[src/rtl/mux8_rr_arbiter_if.sv]
// rtl/mux8_rr_arbiter_if.sv - request/grant bundle between requesters and the 8:1 mux arbiter
interface mux8_rr_arbiter_if;
   logic       en;
   logic [7:0] req;
   logic       s2;
   logic       s1;
   logic       s0;
   logic [7:0] gnt;
   logic       busy;
   logic       timeout;

   modport master (
      output en, req,
      input  s2, s1, s0, gnt, busy, timeout
   );

   modport slave (
      input  en, req,
      output s2, s1, s0, gnt, busy, timeout
   );
endinterface

[src/rtl/mux8_rr_arbiter.sv]
// rtl/mux8_rr_arbiter.sv - round-robin 8-way arbiter driving a registered 8:1 mux select
module mux8_rr_arbiter #(
   parameter int MAX_HOLD = 8
) (
   input  logic              clk,
   input  logic              rst_n,
   mux8_rr_arbiter_if.slave  arb
);

   localparam logic [3:0] MAX_HOLD_C = 4'(MAX_HOLD);

   typedef enum logic {
      IDLE  = 1'b0,
      GRANT = 1'b1
   } state_t;

   state_t     state_q, state_d;
   logic [2:0] ptr_q, ptr_d;
   logic [3:0] hold_q, hold_d;
   logic [2:0] sel_q, sel_d;
   logic [7:0] gnt_q, gnt_d;
   logic       busy_q, busy_d;
   logic       timeout_q, timeout_d;

   logic [2:0] win;
   logic [2:0] idx;
   logic       found;

   // First requester at or after the pointer, wrapping modulo 8.
   always_comb begin
      win   = ptr_q;
      idx   = ptr_q;
      found = 1'b0;
      for (int k = 0; k < 8; k++) begin
         idx = ptr_q + 3'(k);
         if (!found && arb.req[idx]) begin
            found = 1'b1;
            win   = idx;
         end
      end
   end

   always_comb begin
      state_d   = state_q;
      ptr_d     = ptr_q;
      hold_d    = hold_q;
      sel_d     = sel_q;
      gnt_d     = gnt_q;
      busy_d    = busy_q;
      timeout_d = 1'b0;

      case (state_q)
         IDLE: begin
            gnt_d  = 8'h00;
            busy_d = 1'b0;
            if (arb.en && found) begin
               state_d = GRANT;
               sel_d   = win;
               gnt_d   = 8'h01 << win;
               busy_d  = 1'b1;
               hold_d  = 4'd1;
            end
         end
         GRANT: begin
            if (!arb.req[sel_q] || hold_q == MAX_HOLD_C) begin
               // Pointer moves past the winner so every waiting requester gets a turn.
               state_d   = IDLE;
               gnt_d     = 8'h00;
               busy_d    = 1'b0;
               hold_d    = 4'd0;
               ptr_d     = sel_q + 3'd1;
               timeout_d = arb.req[sel_q];
            end else if (hold_q != 4'hF) begin
               hold_d = hold_q + 4'd1;
            end
         end
         default: begin
            state_d = IDLE;
            gnt_d   = 8'h00;
            busy_d  = 1'b0;
         end
      endcase
   end

   always_ff @(posedge clk or negedge rst_n) begin
      if (!rst_n) begin
         state_q   <= IDLE;
         ptr_q     <= 3'd0;
         hold_q    <= 4'd0;
         sel_q     <= 3'd0;
         gnt_q     <= 8'h00;
         busy_q    <= 1'b0;
         timeout_q <= 1'b0;
      end else begin
         state_q   <= state_d;
         ptr_q     <= ptr_d;
         hold_q    <= hold_d;
         sel_q     <= sel_d;
         gnt_q     <= gnt_d;
         busy_q    <= busy_d;
         timeout_q <= timeout_d;
      end
   end

   assign arb.s2      = sel_q[2];
   assign arb.s1      = sel_q[1];
   assign arb.s0      = sel_q[0];
   assign arb.gnt     = gnt_q;
   assign arb.busy    = busy_q;
   assign arb.timeout = timeout_q;

endmodule

[src/flat_wrapper.sv]
// flat-port wrapper written by rule: the top's interface ports become plain ports
module mux8_rr_arbiter_flat 
#(
   parameter int MAX_HOLD = 8
)
  (clk, rst_n, arb_en, arb_req, arb_s2, arb_s1, arb_s0, arb_gnt, arb_busy, arb_timeout);
  mux8_rr_arbiter_if arb_i ();
  input  logic clk;
  input  logic rst_n;
  input wire logic [$bits(arb_i.en)-1:0] arb_en;
  input wire logic [$bits(arb_i.req)-1:0] arb_req;
  output wire logic [$bits(arb_i.s2)-1:0] arb_s2;
  output wire logic [$bits(arb_i.s1)-1:0] arb_s1;
  output wire logic [$bits(arb_i.s0)-1:0] arb_s0;
  output wire logic [$bits(arb_i.gnt)-1:0] arb_gnt;
  output wire logic [$bits(arb_i.busy)-1:0] arb_busy;
  output wire logic [$bits(arb_i.timeout)-1:0] arb_timeout;
  assign arb_i.en = arb_en;
  assign arb_i.req = arb_req;
  assign arb_s2 = arb_i.s2;
  assign arb_s1 = arb_i.s1;
  assign arb_s0 = arb_i.s0;
  assign arb_gnt = arb_i.gnt;
  assign arb_busy = arb_i.busy;
  assign arb_timeout = arb_i.timeout;
  mux8_rr_arbiter #(.MAX_HOLD(MAX_HOLD)) u_core (.clk(clk), .rst_n(rst_n), .arb(arb_i));
endmodule
[config.mk]
export PLATFORM = ihp-sg13g2
export DESIGN_NAME = mux8_rr_arbiter_flat
export DESIGN_NICKNAME = d
export VERILOG_FILES = /design/src/rtl/mux8_rr_arbiter_if.sv /design/src/rtl/mux8_rr_arbiter.sv /design/src/flat_wrapper.sv
export SDC_FILE = /design/constraint.sdc
export NUM_CORES = 1
export LEC_CHECK = 0
export BUFFER_PORTS_ARGS = -buffer_cell sg13g2_buf_2
export CELL_PAD_IN_SITES_DETAIL_PLACEMENT = 0
export CELL_PAD_IN_SITES_GLOBAL_PLACEMENT = 2
export CORE_ASPECT_RATIO = 1.4
export CORE_MARGIN = 24
export CORE_UTILIZATION = 43
export CTS_BUF_LIST = sg13g2_buf_16
export CTS_CLUSTER_SIZE = 8
export DETAILED_ROUTE_END_ITERATION = 8
export PLACE_DENSITY_LB_ADDON = 0.1
export SLEW_MARGIN = 20
export SYNTH_ARGS = -nofsm -noshare
export SYNTH_HDL_FRONTEND = slang
export SYNTH_SLANG_ARGS = --single-unit
[constraint.sdc]
create_clock -name clk -period 2.9 [get_ports clk]
set_input_delay 0.145 -clock clk [delete_from_list [all_inputs] [get_ports clk]]
set_output_delay 0.145 -clock clk [all_outputs]
set_load 0.005 [all_outputs]
==> out/results.ini, run 1 <==
[yosys]
syn_nets=233
yosysSeqAreaShare_pct=28.4
yosys_warnings=1
syn_area_um2=3620
synth_top_area_share_pct=28.4
synthTopCellsByCount=21 x dfrbpq_1, 21 x o21ai_1, 18 x nand2_1
syn_inst=222
synth-seq-cells=21
ys.flop_type=dfrbpq_1
synth_area_leaders=dfrbpq_1 28%, mux4_1 16%, mux2_1 8.5%, o21ai_1 5.3%, nand2_1 3.6%
ys_types=36
syn-mean-instance-area_um2=16.3
yosysTopAreaCell=dfrbpq_1

[clocking]
cts_resized=0
cts_tree=done
hold_buffers=0
numCtsBuffers=5
path_clk_slew_ps=20
clk_latency_ps=130
clockBufferDepth=2
cts-htree-levels=2
root_buffer=buf_16
cts_setup_buffers=0
clock_sinks=21

[timing]
setup_ws_ps=762
fin_crit_sh_pct=73.7
skew_ps=2.22
min_period_ps=2140
rsz0062_at_grt=no
hold_viol=0
slew_headroom_pct=87.3
worst_slew_pin_slew_ps=317
final.setup.tns_ps=0
fanout_violations=0
finalSetupViolCount=0
fmax_ghz=0.468
maxSlewViolCount=0
whs_ps=238

[placed_design]
placed_area_um2=3750
dp_slack_ps=796
port_buffers=23
hpwl_um=5990
gp_congestion=0.495

[critical_path]
worst_ep_required_time_ps=2920
startpoint_type=flip-flop
arrival_ps=2150
path_max_fanout=7
crit_path_frequent_cell=a21o_1
max_stage_delay_ps=370
critical_path_class=reg2reg
cp_slowest_cell=mux4_1
cp_cell_sequence=buf_1, nor2_2, xnor2_1, mux4_1, nor3_1, o21ai_1, a21o_1, a21oi_1, a21o_1
worstSetupEndpointType=flip-flop

[global_route]
overflow=0
grt_antenna_before_repair=0
grt_max_degree=9
track_usage_pct=5.29
grt_pass1_vias=1798
grt_pass1_wl_um=11600

[outcome]
status=finished clean

[power_and_ir_drop]
seqPwrFrac_pct=30.0
power.switching_mw=0.783
p_per_area_nw_per_um2=556
p_leak_nw=280
peakVddDrop_v=0.00309
p_int_mw=1.44
clock_power_share_pct=15.6
swShare_pct=35.3
p_comb_share_pct=54.4

[floorplanning]
dieArea_um2=19700
core_um2=8180
tap-cell-count=0
die_x_um=126
io_pins=24
fp.dieH_um=157
rows=28
start_util_pct=44.3

[cells_and_area]
regArea_um2=1030
fin_area_um2=4000
antenna_cells=0
multi_input_area_um2=2280
filler_cell_count=504
syn_to_final_growth_pct=10.3
fin_nets=270
drive_gt1_share_pct=13.8

[routing]
wl_metal3_um=2750
first_pass_iters=4
drtAntennaViolNets=0
route.metal4.wl_um=267
wl_metal2_um=4150
drtIter0Drc=113
route.detailed.drc=0
post_drt_via_cell_ratio=6.85
routed_wl_um=7170
vias=1780
wl_per_cell_um=27.6

[flow_run]
maxCapViolCount=0

[min_path]
holdCritPathClass=in2async

## worst max-delay path, delay by kind of cell, from the launching register on
kind	cells	cell delay, ps
mux	1	370
flops	1	310
buf+inv	1	270
compound gates	4	540
simple gates	2	260
xor+xnor	1	260
## registers in the layout (all words and copies together), names as in the netlist
name                cells
u_core.arb.gnt          8
u_core.ptr_q            3
u_core.state_q          1
u_core.arb.busy         1
u_core.hold_q           4
u_core.sel_q            3
u_core.arb.timeout      1
## per-stage QoR
step	instances	util [%]	total power [mW]
after floorplan	222	-	1.67
after global placement	252	45.9	1.87
after detailed placement	252	45.9	1.88
after CTS	260	48.8	2.24
after global routing	260	48.8	2.37
final	260	48.8	2.22
## area by class of cell
class                   instances  area share (%)
clock buffers                   5            5.68
clock inverters                 3           0.409
inverters                      13            1.77
multi-input cells             172            57.0
flip-flops and latches         21            25.7
repair buffers                 46            9.40
## cells by family after synthesis
family / Yosys count / synth area share, %
and+or+nand+nor: 83 / 21.4
xor gates and xnor gates: 7 / 2.81
muxes: 32 / 24.3
AOI/OAI and AO/OA: 50 / 14.4
DFF: 21 / 28.4
buffers and inverters: 29 / 8.72
## power groups by stage
stage	Clock [mW]	Sequential, mW	Combinational [mW]
5_1_grt	0.364	0.683	1.33
6_report	0.346	0.667	1.21
2_1_floorplan	0	0.621	1.04
3_5_place_dp	0	0.673	1.21
4_1_cts	0.353	0.672	1.21
3_3_place_gp	0	0.670	1.20
## final timing paths
kind                                         from                 end  slack [ps]  cells after the start
max in group asynchronous                   rst_n     u_core.sel_q[1]        2340                      2
worst max register to register    u_core.ptr_q[0]   u_core.arb.gnt[5]         760                      9
min in group clk                u_core.arb.gnt[0]   u_core.arb.gnt[0]         280                      2
worst min-delay path                        rst_n  u_core.arb.timeout         240                      1
worst max-delay path              u_core.ptr_q[0]   u_core.arb.gnt[5]         760                      9
worst min register to register  u_core.arb.gnt[0]   u_core.arb.gnt[0]         280                      2
## per-layer routing
metal	global-route usage [%]	share of wire, %
Metal2	15.4	58
Metal3	6.86	38
Metal4	0	3.7
Metal5	0	0
## cells in the final DEF (no fill, tap or decap), drive strengths merged
cell type,Yosys,layout
a221oi,1,1
a21o,10,10
or3,1,1
inv,13,16
nand2,18,18
xnor2,3,3
nor4,1,1
nand3,5,5
xor2,4,4
nor2b,11,11
a22oi,8,8
nand4,4,4
and4,2,2
nor3,4,4
and3,2,2
a21oi,10,10
or2,4,4
buf,16,51
dfrbpq,21,21
mux2,17,17
or4,2,2
nor2,14,14
mux4,15,15
nand3b,4,4
nand2b,1,1
o21ai,21,21
and2,10,10
Note: power is estimated with default switching activity, not from simulation.
==> run 2: changes to the inputs <==
--- a/config.mk
+++ b/config.mk
@@ -10,7 +10,7 @@
 export CELL_PAD_IN_SITES_GLOBAL_PLACEMENT = 2
 export CORE_ASPECT_RATIO = 1.4
 export CORE_MARGIN = 24
-export CORE_UTILIZATION = 43
+export CORE_UTILIZATION = 36
 export CTS_BUF_LIST = sg13g2_buf_16
 export CTS_CLUSTER_SIZE = 8
 export DETAILED_ROUTE_END_ITERATION = 8
==> constraint.sdc (replaced) <==
create_clock -name clk -period 1.8 [get_ports clk]
set_input_delay 0.09 -clock clk [delete_from_list [all_inputs] [get_ports clk]]
set_output_delay 0.09 -clock clk [all_outputs]
set_load 0.005 [all_outputs]
==> out/results.ini, run 2 (same netlist as run 1, synthesis figures left out) <==
[outcome]
status=finished clean

[flow_run]
maxCapViolCount=0

[cells_and_area]
multi_input_area_um2=2280
mostFrequentLayoutCell=buf_1
syn_to_final_growth_pct=16.9
filler_cell_count=617
fin_nets=292
largest_register_ffs=8
final_cell_mix=34 x buf_1, 29 x buf_2, 21 x o21ai_1, 19 x dfrbpq_1, 18 x nand2_1
antenna_cells=0
drive_gt1_share_pct=17.7
regArea_um2=1030

[routing]
vias=1821
wl_metal2_um=4670
route.detailed.drc=0
routed_wl_um=7820
post_drt_via_cell_ratio=6.46
wl_metal3_um=3020
drtIter0Drc=111
route.metal4.wl_um=132
drtAntennaViolNets=0
first_pass_iters=4
wl_per_cell_um=27.7

[power_and_ir_drop]
peakVddDrop_v=0.00635
p_leak_nw=353
fin_total_pwr_mw=3.82
p_per_area_nw_per_um2=903

[global_route]
track_usage_pct=4.88
grt_pass1_vias=1850
overflow=0
grt_pass1_wl_um=12200
grt_antenna_before_repair=0
grt_max_degree=9

[clocking]
clockBufferDepth=2
clk_latency_ps=140
clock_sinks=21
cts-htree-levels=2
path_clk_slew_ps=20
cts_tree=done
numCtsBuffers=5
root_buffer=buf_16
hold_buffers=0

[timing]
setup_ws_ps=84.4
fanout_violations=0
finalSetupViolCount=0
fin_crit_sh_pct=95.3
maxSlewViolCount=0
hold_viol=0
rsz0062_at_grt=yes
skew_ps=4.08
slew_headroom_pct=87.2
fmax_ghz=0.583
final.setup.tns_ps=0
worst_slew_pin_slew_ps=322
whs_ps=189
min_period_ps=1720

[floorplanning]
core_um2=9580
fp.dieH_um=167
start_util_pct=37.8
die_x_um=133
tap-cell-count=0
rows=30
io_pins=24
dieArea_um2=22100

[critical_path]
cp_cell_sequence=buf_8, mux2_1, mux4_1, nor3_2, and3_2, a22oi_1, mux2_1, nand3b_1, o21ai_1
crit_path_frequent_cell=mux2_1
crit_family=multiplexers
arrival_ps=1720
r2r_slack_ps=80
critical_path_class=reg2reg
cp_num_buf_inv=1
worst_ep_required_time_ps=1800
cp_slowest_cell=mux4_1
path_max_fanout=7
startpoint_type=flip-flop
worstSetupEndpointType=flip-flop
max_stage_delay_ps=240

[placed_design]
dp_slack_ps=-16.2
port_buffers=23
hpwl_um=6290
gp_congestion=0.498

[min_path]
holdCritPathClass=in2async

[run 2: cell count changes in the layout (fill, tap and decap cells not counted)]
cell      previous run  this run
buf_1               23        34
buf_2               23        29
buf_4                0         2
buf_8                0         3
dfrbpq_1            21        19
dfrbpq_2             0         2
mux2_1              17        16
mux2_2               0         1
[run 2: path summary, 6_finish.rpt]
check,start,endpoint,cells after the start
worst min register to register,u_core.arb.gnt[0],u_core.arb.gnt[0],2
worst max register to register,u_core.ptr_q[1],u_core.arb.gnt[3],9
max in group asynchronous,rst_n,u_core.sel_q[0],2
min in group clk,u_core.arb.gnt[0],u_core.arb.gnt[0],2
worst min-delay path,rst_n,u_core.hold_q[1],1
worst max-delay path,u_core.ptr_q[1],u_core.arb.gnt[3],9
[run 2: timing repair]
item,in CTS,in global routing
resized for setup,2,3
pin swaps,0,9
setup buffers,0,6
setup endpoints to repair,5,10
[run 2: worst reg2reg max path, stage by stage (launching register included)]
cell      delay (ps)
dfrbpq_2         230
buf_8            100
mux2_1           150
mux4_1           240
nor3_2           160
and3_2           190
a22oi_1          100
mux2_1           170
nand3b_1         130
o21ai_1          100
[run 2: layer usage]
layer | vias up | global-route usage [%] | part of all wire [%]
Metal2 | 844 | 13.8 | 60
Metal5 | - | 0 | 0
Metal3 | 23 | 6.51 | 39
Metal4 | 0 | 0 | 1.7
Metal1 | 954 | - | -
[run 2: cell type report]
type                    count  area share [%]
repair buffers             68            14.4
clock inverters             3           0.386
multi-input cells         172            53.8
inverters                  13            1.67
clock buffers               5            5.36
flip-flops and latches     21            24.4
[run 2: power by group]
| group | switching, mW | internal, mW |
|---|---|---|
| combinational | 1.05 | 1.15 |
| clock | 0.164 | 0.409 |
| sequential | 0.130 | 0.925 |
[run 2: per-stage QoR]
step / instance area [µm²] / util (%) / std cells
2_1_floorplan: 3620 / - / 222
3_3_place_gp: 3920 / 41.0 / 268
3_5_place_dp: 3920 / 41.0 / 268
4_1_cts: 4170 / 43.5 / 276
5_1_grt: 4230 / 44.2 / 282
6_report: 4230 / 44.2 / 282
==> run 3: changes to the inputs <==
--- a/config.mk
+++ b/config.mk
@@ -15,7 +15,9 @@
 export CTS_CLUSTER_SIZE = 8
 export DETAILED_ROUTE_END_ITERATION = 8
 export PLACE_DENSITY_LB_ADDON = 0.1
+export SKIP_CTS_REPAIR_TIMING = 1
 export SLEW_MARGIN = 20
 export SYNTH_ARGS = -nofsm -noshare
 export SYNTH_HDL_FRONTEND = slang
 export SYNTH_SLANG_ARGS = --single-unit
+export TNS_END_PERCENT = 10
==> constraint.sdc (replaced) <==
create_clock -name clk -period 1.8 [get_ports clk]
set_input_delay 0.27 -clock clk [delete_from_list [all_inputs] [get_ports clk]]
set_output_delay 0.27 -clock clk [all_outputs]
set_load 0.005 [all_outputs]
==> out/results.ini, run 3 (same netlist as run 1, synthesis figures left out) <==
[routing]
route.detailed.drc=0
first_pass_iters=4
vias=1875
drtAntennaViolNets=0
routed_wl_um=7850
drtIter0Drc=90
post_drt_via_cell_ratio=6.60
wl_per_cell_um=27.6

[floorplanning]
dieArea_um2=22100
rows=30
tap-cell-count=0
core_um2=9580
io_pins=24
fp.dieH_um=167
start_util_pct=37.8
die_x_um=133

[cells_and_area]
final_util_pct=44.5
largest_register_ffs=8
drive_gt1_share_pct=18.0
mostFrequentLayoutCell=buf_1
final_cell_mix=37 x buf_1, 26 x buf_2, 21 x o21ai_1, 19 x dfrbpq_1, 18 x nand2_1
antenna_cells=0
syn_to_final_growth_pct=17.8
fin_nets=294
fin_area_um2=4270

[placed_design]
gp_congestion=0.494
hpwl_um=6340
placed_area_um2=3910
dp_slack_ps=10.7
port_buffers=23

[timing]
rsz0062_at_grt=yes
finalSetupViolCount=0
final.setup.tns_ps=0
skew_ps=1.30
hold_viol=0
worst_slew_pin_slew_ps=313
fmax_ghz=0.595
fin_crit_sh_pct=93.4
min_period_ps=1680
setup_ws_ps=119
slew_headroom_pct=87.5
fanout_violations=0
maxSlewViolCount=0

[critical_path]
worstSetupEndpointType=flip-flop
arrival_ps=1700
worst_ep_required_time_ps=1820
critical_path_class=reg2reg
cp_cell_sequence=buf_8, mux2_1, mux4_1, nor3_2, nand4_1, o21ai_1, a221oi_1, or2_1, a21o_1
startpoint_type=flip-flop
max_stage_delay_ps=230
crit_start=u_core.ptr_q[1]
path_max_fanout=7
cp_slowest_cell=dfrbpq_2
rr_startpoint=u_core.ptr_q[1]

[power_and_ir_drop]
swShare_pct=35.4
p_leak_nw=355
p_per_area_nw_per_um2=902
power.switching_mw=1.36
seqPwrFrac_pct=27.4
clock_power_share_pct=14.8
p_comb_share_pct=57.8
p_int_mw=2.49
fin_total_pwr_mw=3.85
peakVddDrop_v=0.00465

[clocking]
numCtsBuffers=5
clk_latency_ps=130
cts_tree=done
cts-htree-levels=2
root_buffer=buf_16
path_clk_slew_ps=20
clockBufferDepth=2
clock_sinks=21

[global_route]
overflow=0
grt_pass1_wl_um=12600
grt_pass1_vias=1899
grt_max_degree=9
grt_antenna_before_repair=0
track_usage_pct=4.94

[min_path]
holdCritPathClass=reg2reg
min_from=u_core.arb.gnt[1]

[flow_run]
maxCapViolCount=0

[outcome]
status=finished clean

==> run 3: cell types whose count changed in the layout (fill, tap and decap cells not counted), sizes merged <==
cell | previous run | this run
buf | 73 | 75
==> run 3: layer usage <==
metal   track usage (%)  wire (µm)  up-vias
Metal5                0          0        -
Metal4            0.163        344        0
Metal3             6.74       3040       46
Metal2             13.6       4460      875
Metal1                -          -      954
==> run 3: worst paths after layout <==
kind | depth (start not counted) | slack [ps] | end
max | 9 | 120 | u_core.arb.gnt[5]
max in group asynchronous | 2 | 1110 | u_core.ptr_q[1]
min reg2reg | 2 | 280 | u_core.arb.gnt[1]
min in group asynchronous | 1 | 370 | u_core.arb.timeout
max reg2reg | 9 | 120 | u_core.arb.gnt[5]
min | 2 | 280 | u_core.arb.gnt[1]
==> run 3: worst max-delay path, delay by kind of cell, from the launching register on <==
kind	cells	cell delay [ps]
and+or+nand+nor	3	510
muxes	2	350
AOI/OAI and AO/OA	3	350
DFF	1	230
buffers and inverters	1	100
==> run 3: area by class of cell <==
class,count,area (µm²)
fillers,599,5310
multi-input cells,172,2290
flip-flops and latches,21,1030
repair buffers,70,633
clock buffers,5,227
inverters,13,70.8
clock inverters,3,16.3
==> run 3: per-stage QoR <==
stage	hold slack (ps)	std cells
floorplan	270	222
detailed placement	276	269
finish	279	284
global route	297	284
CTS	282	277
global placement	273	269
==> run 3: power by group through the flow <==
stage | sequential (mW) | clock [mW] | combinational, mW
4_1_cts | 1.05 | 0.577 | 2.16
6_report | 1.06 | 0.570 | 2.22
2_1_floorplan | 1.00 | 0 | 1.68
3_3_place_gp | 1.05 | 0 | 2.13
5_1_grt | 1.08 | 0.593 | 2.46
3_5_place_dp | 1.06 | 0 | 2.15
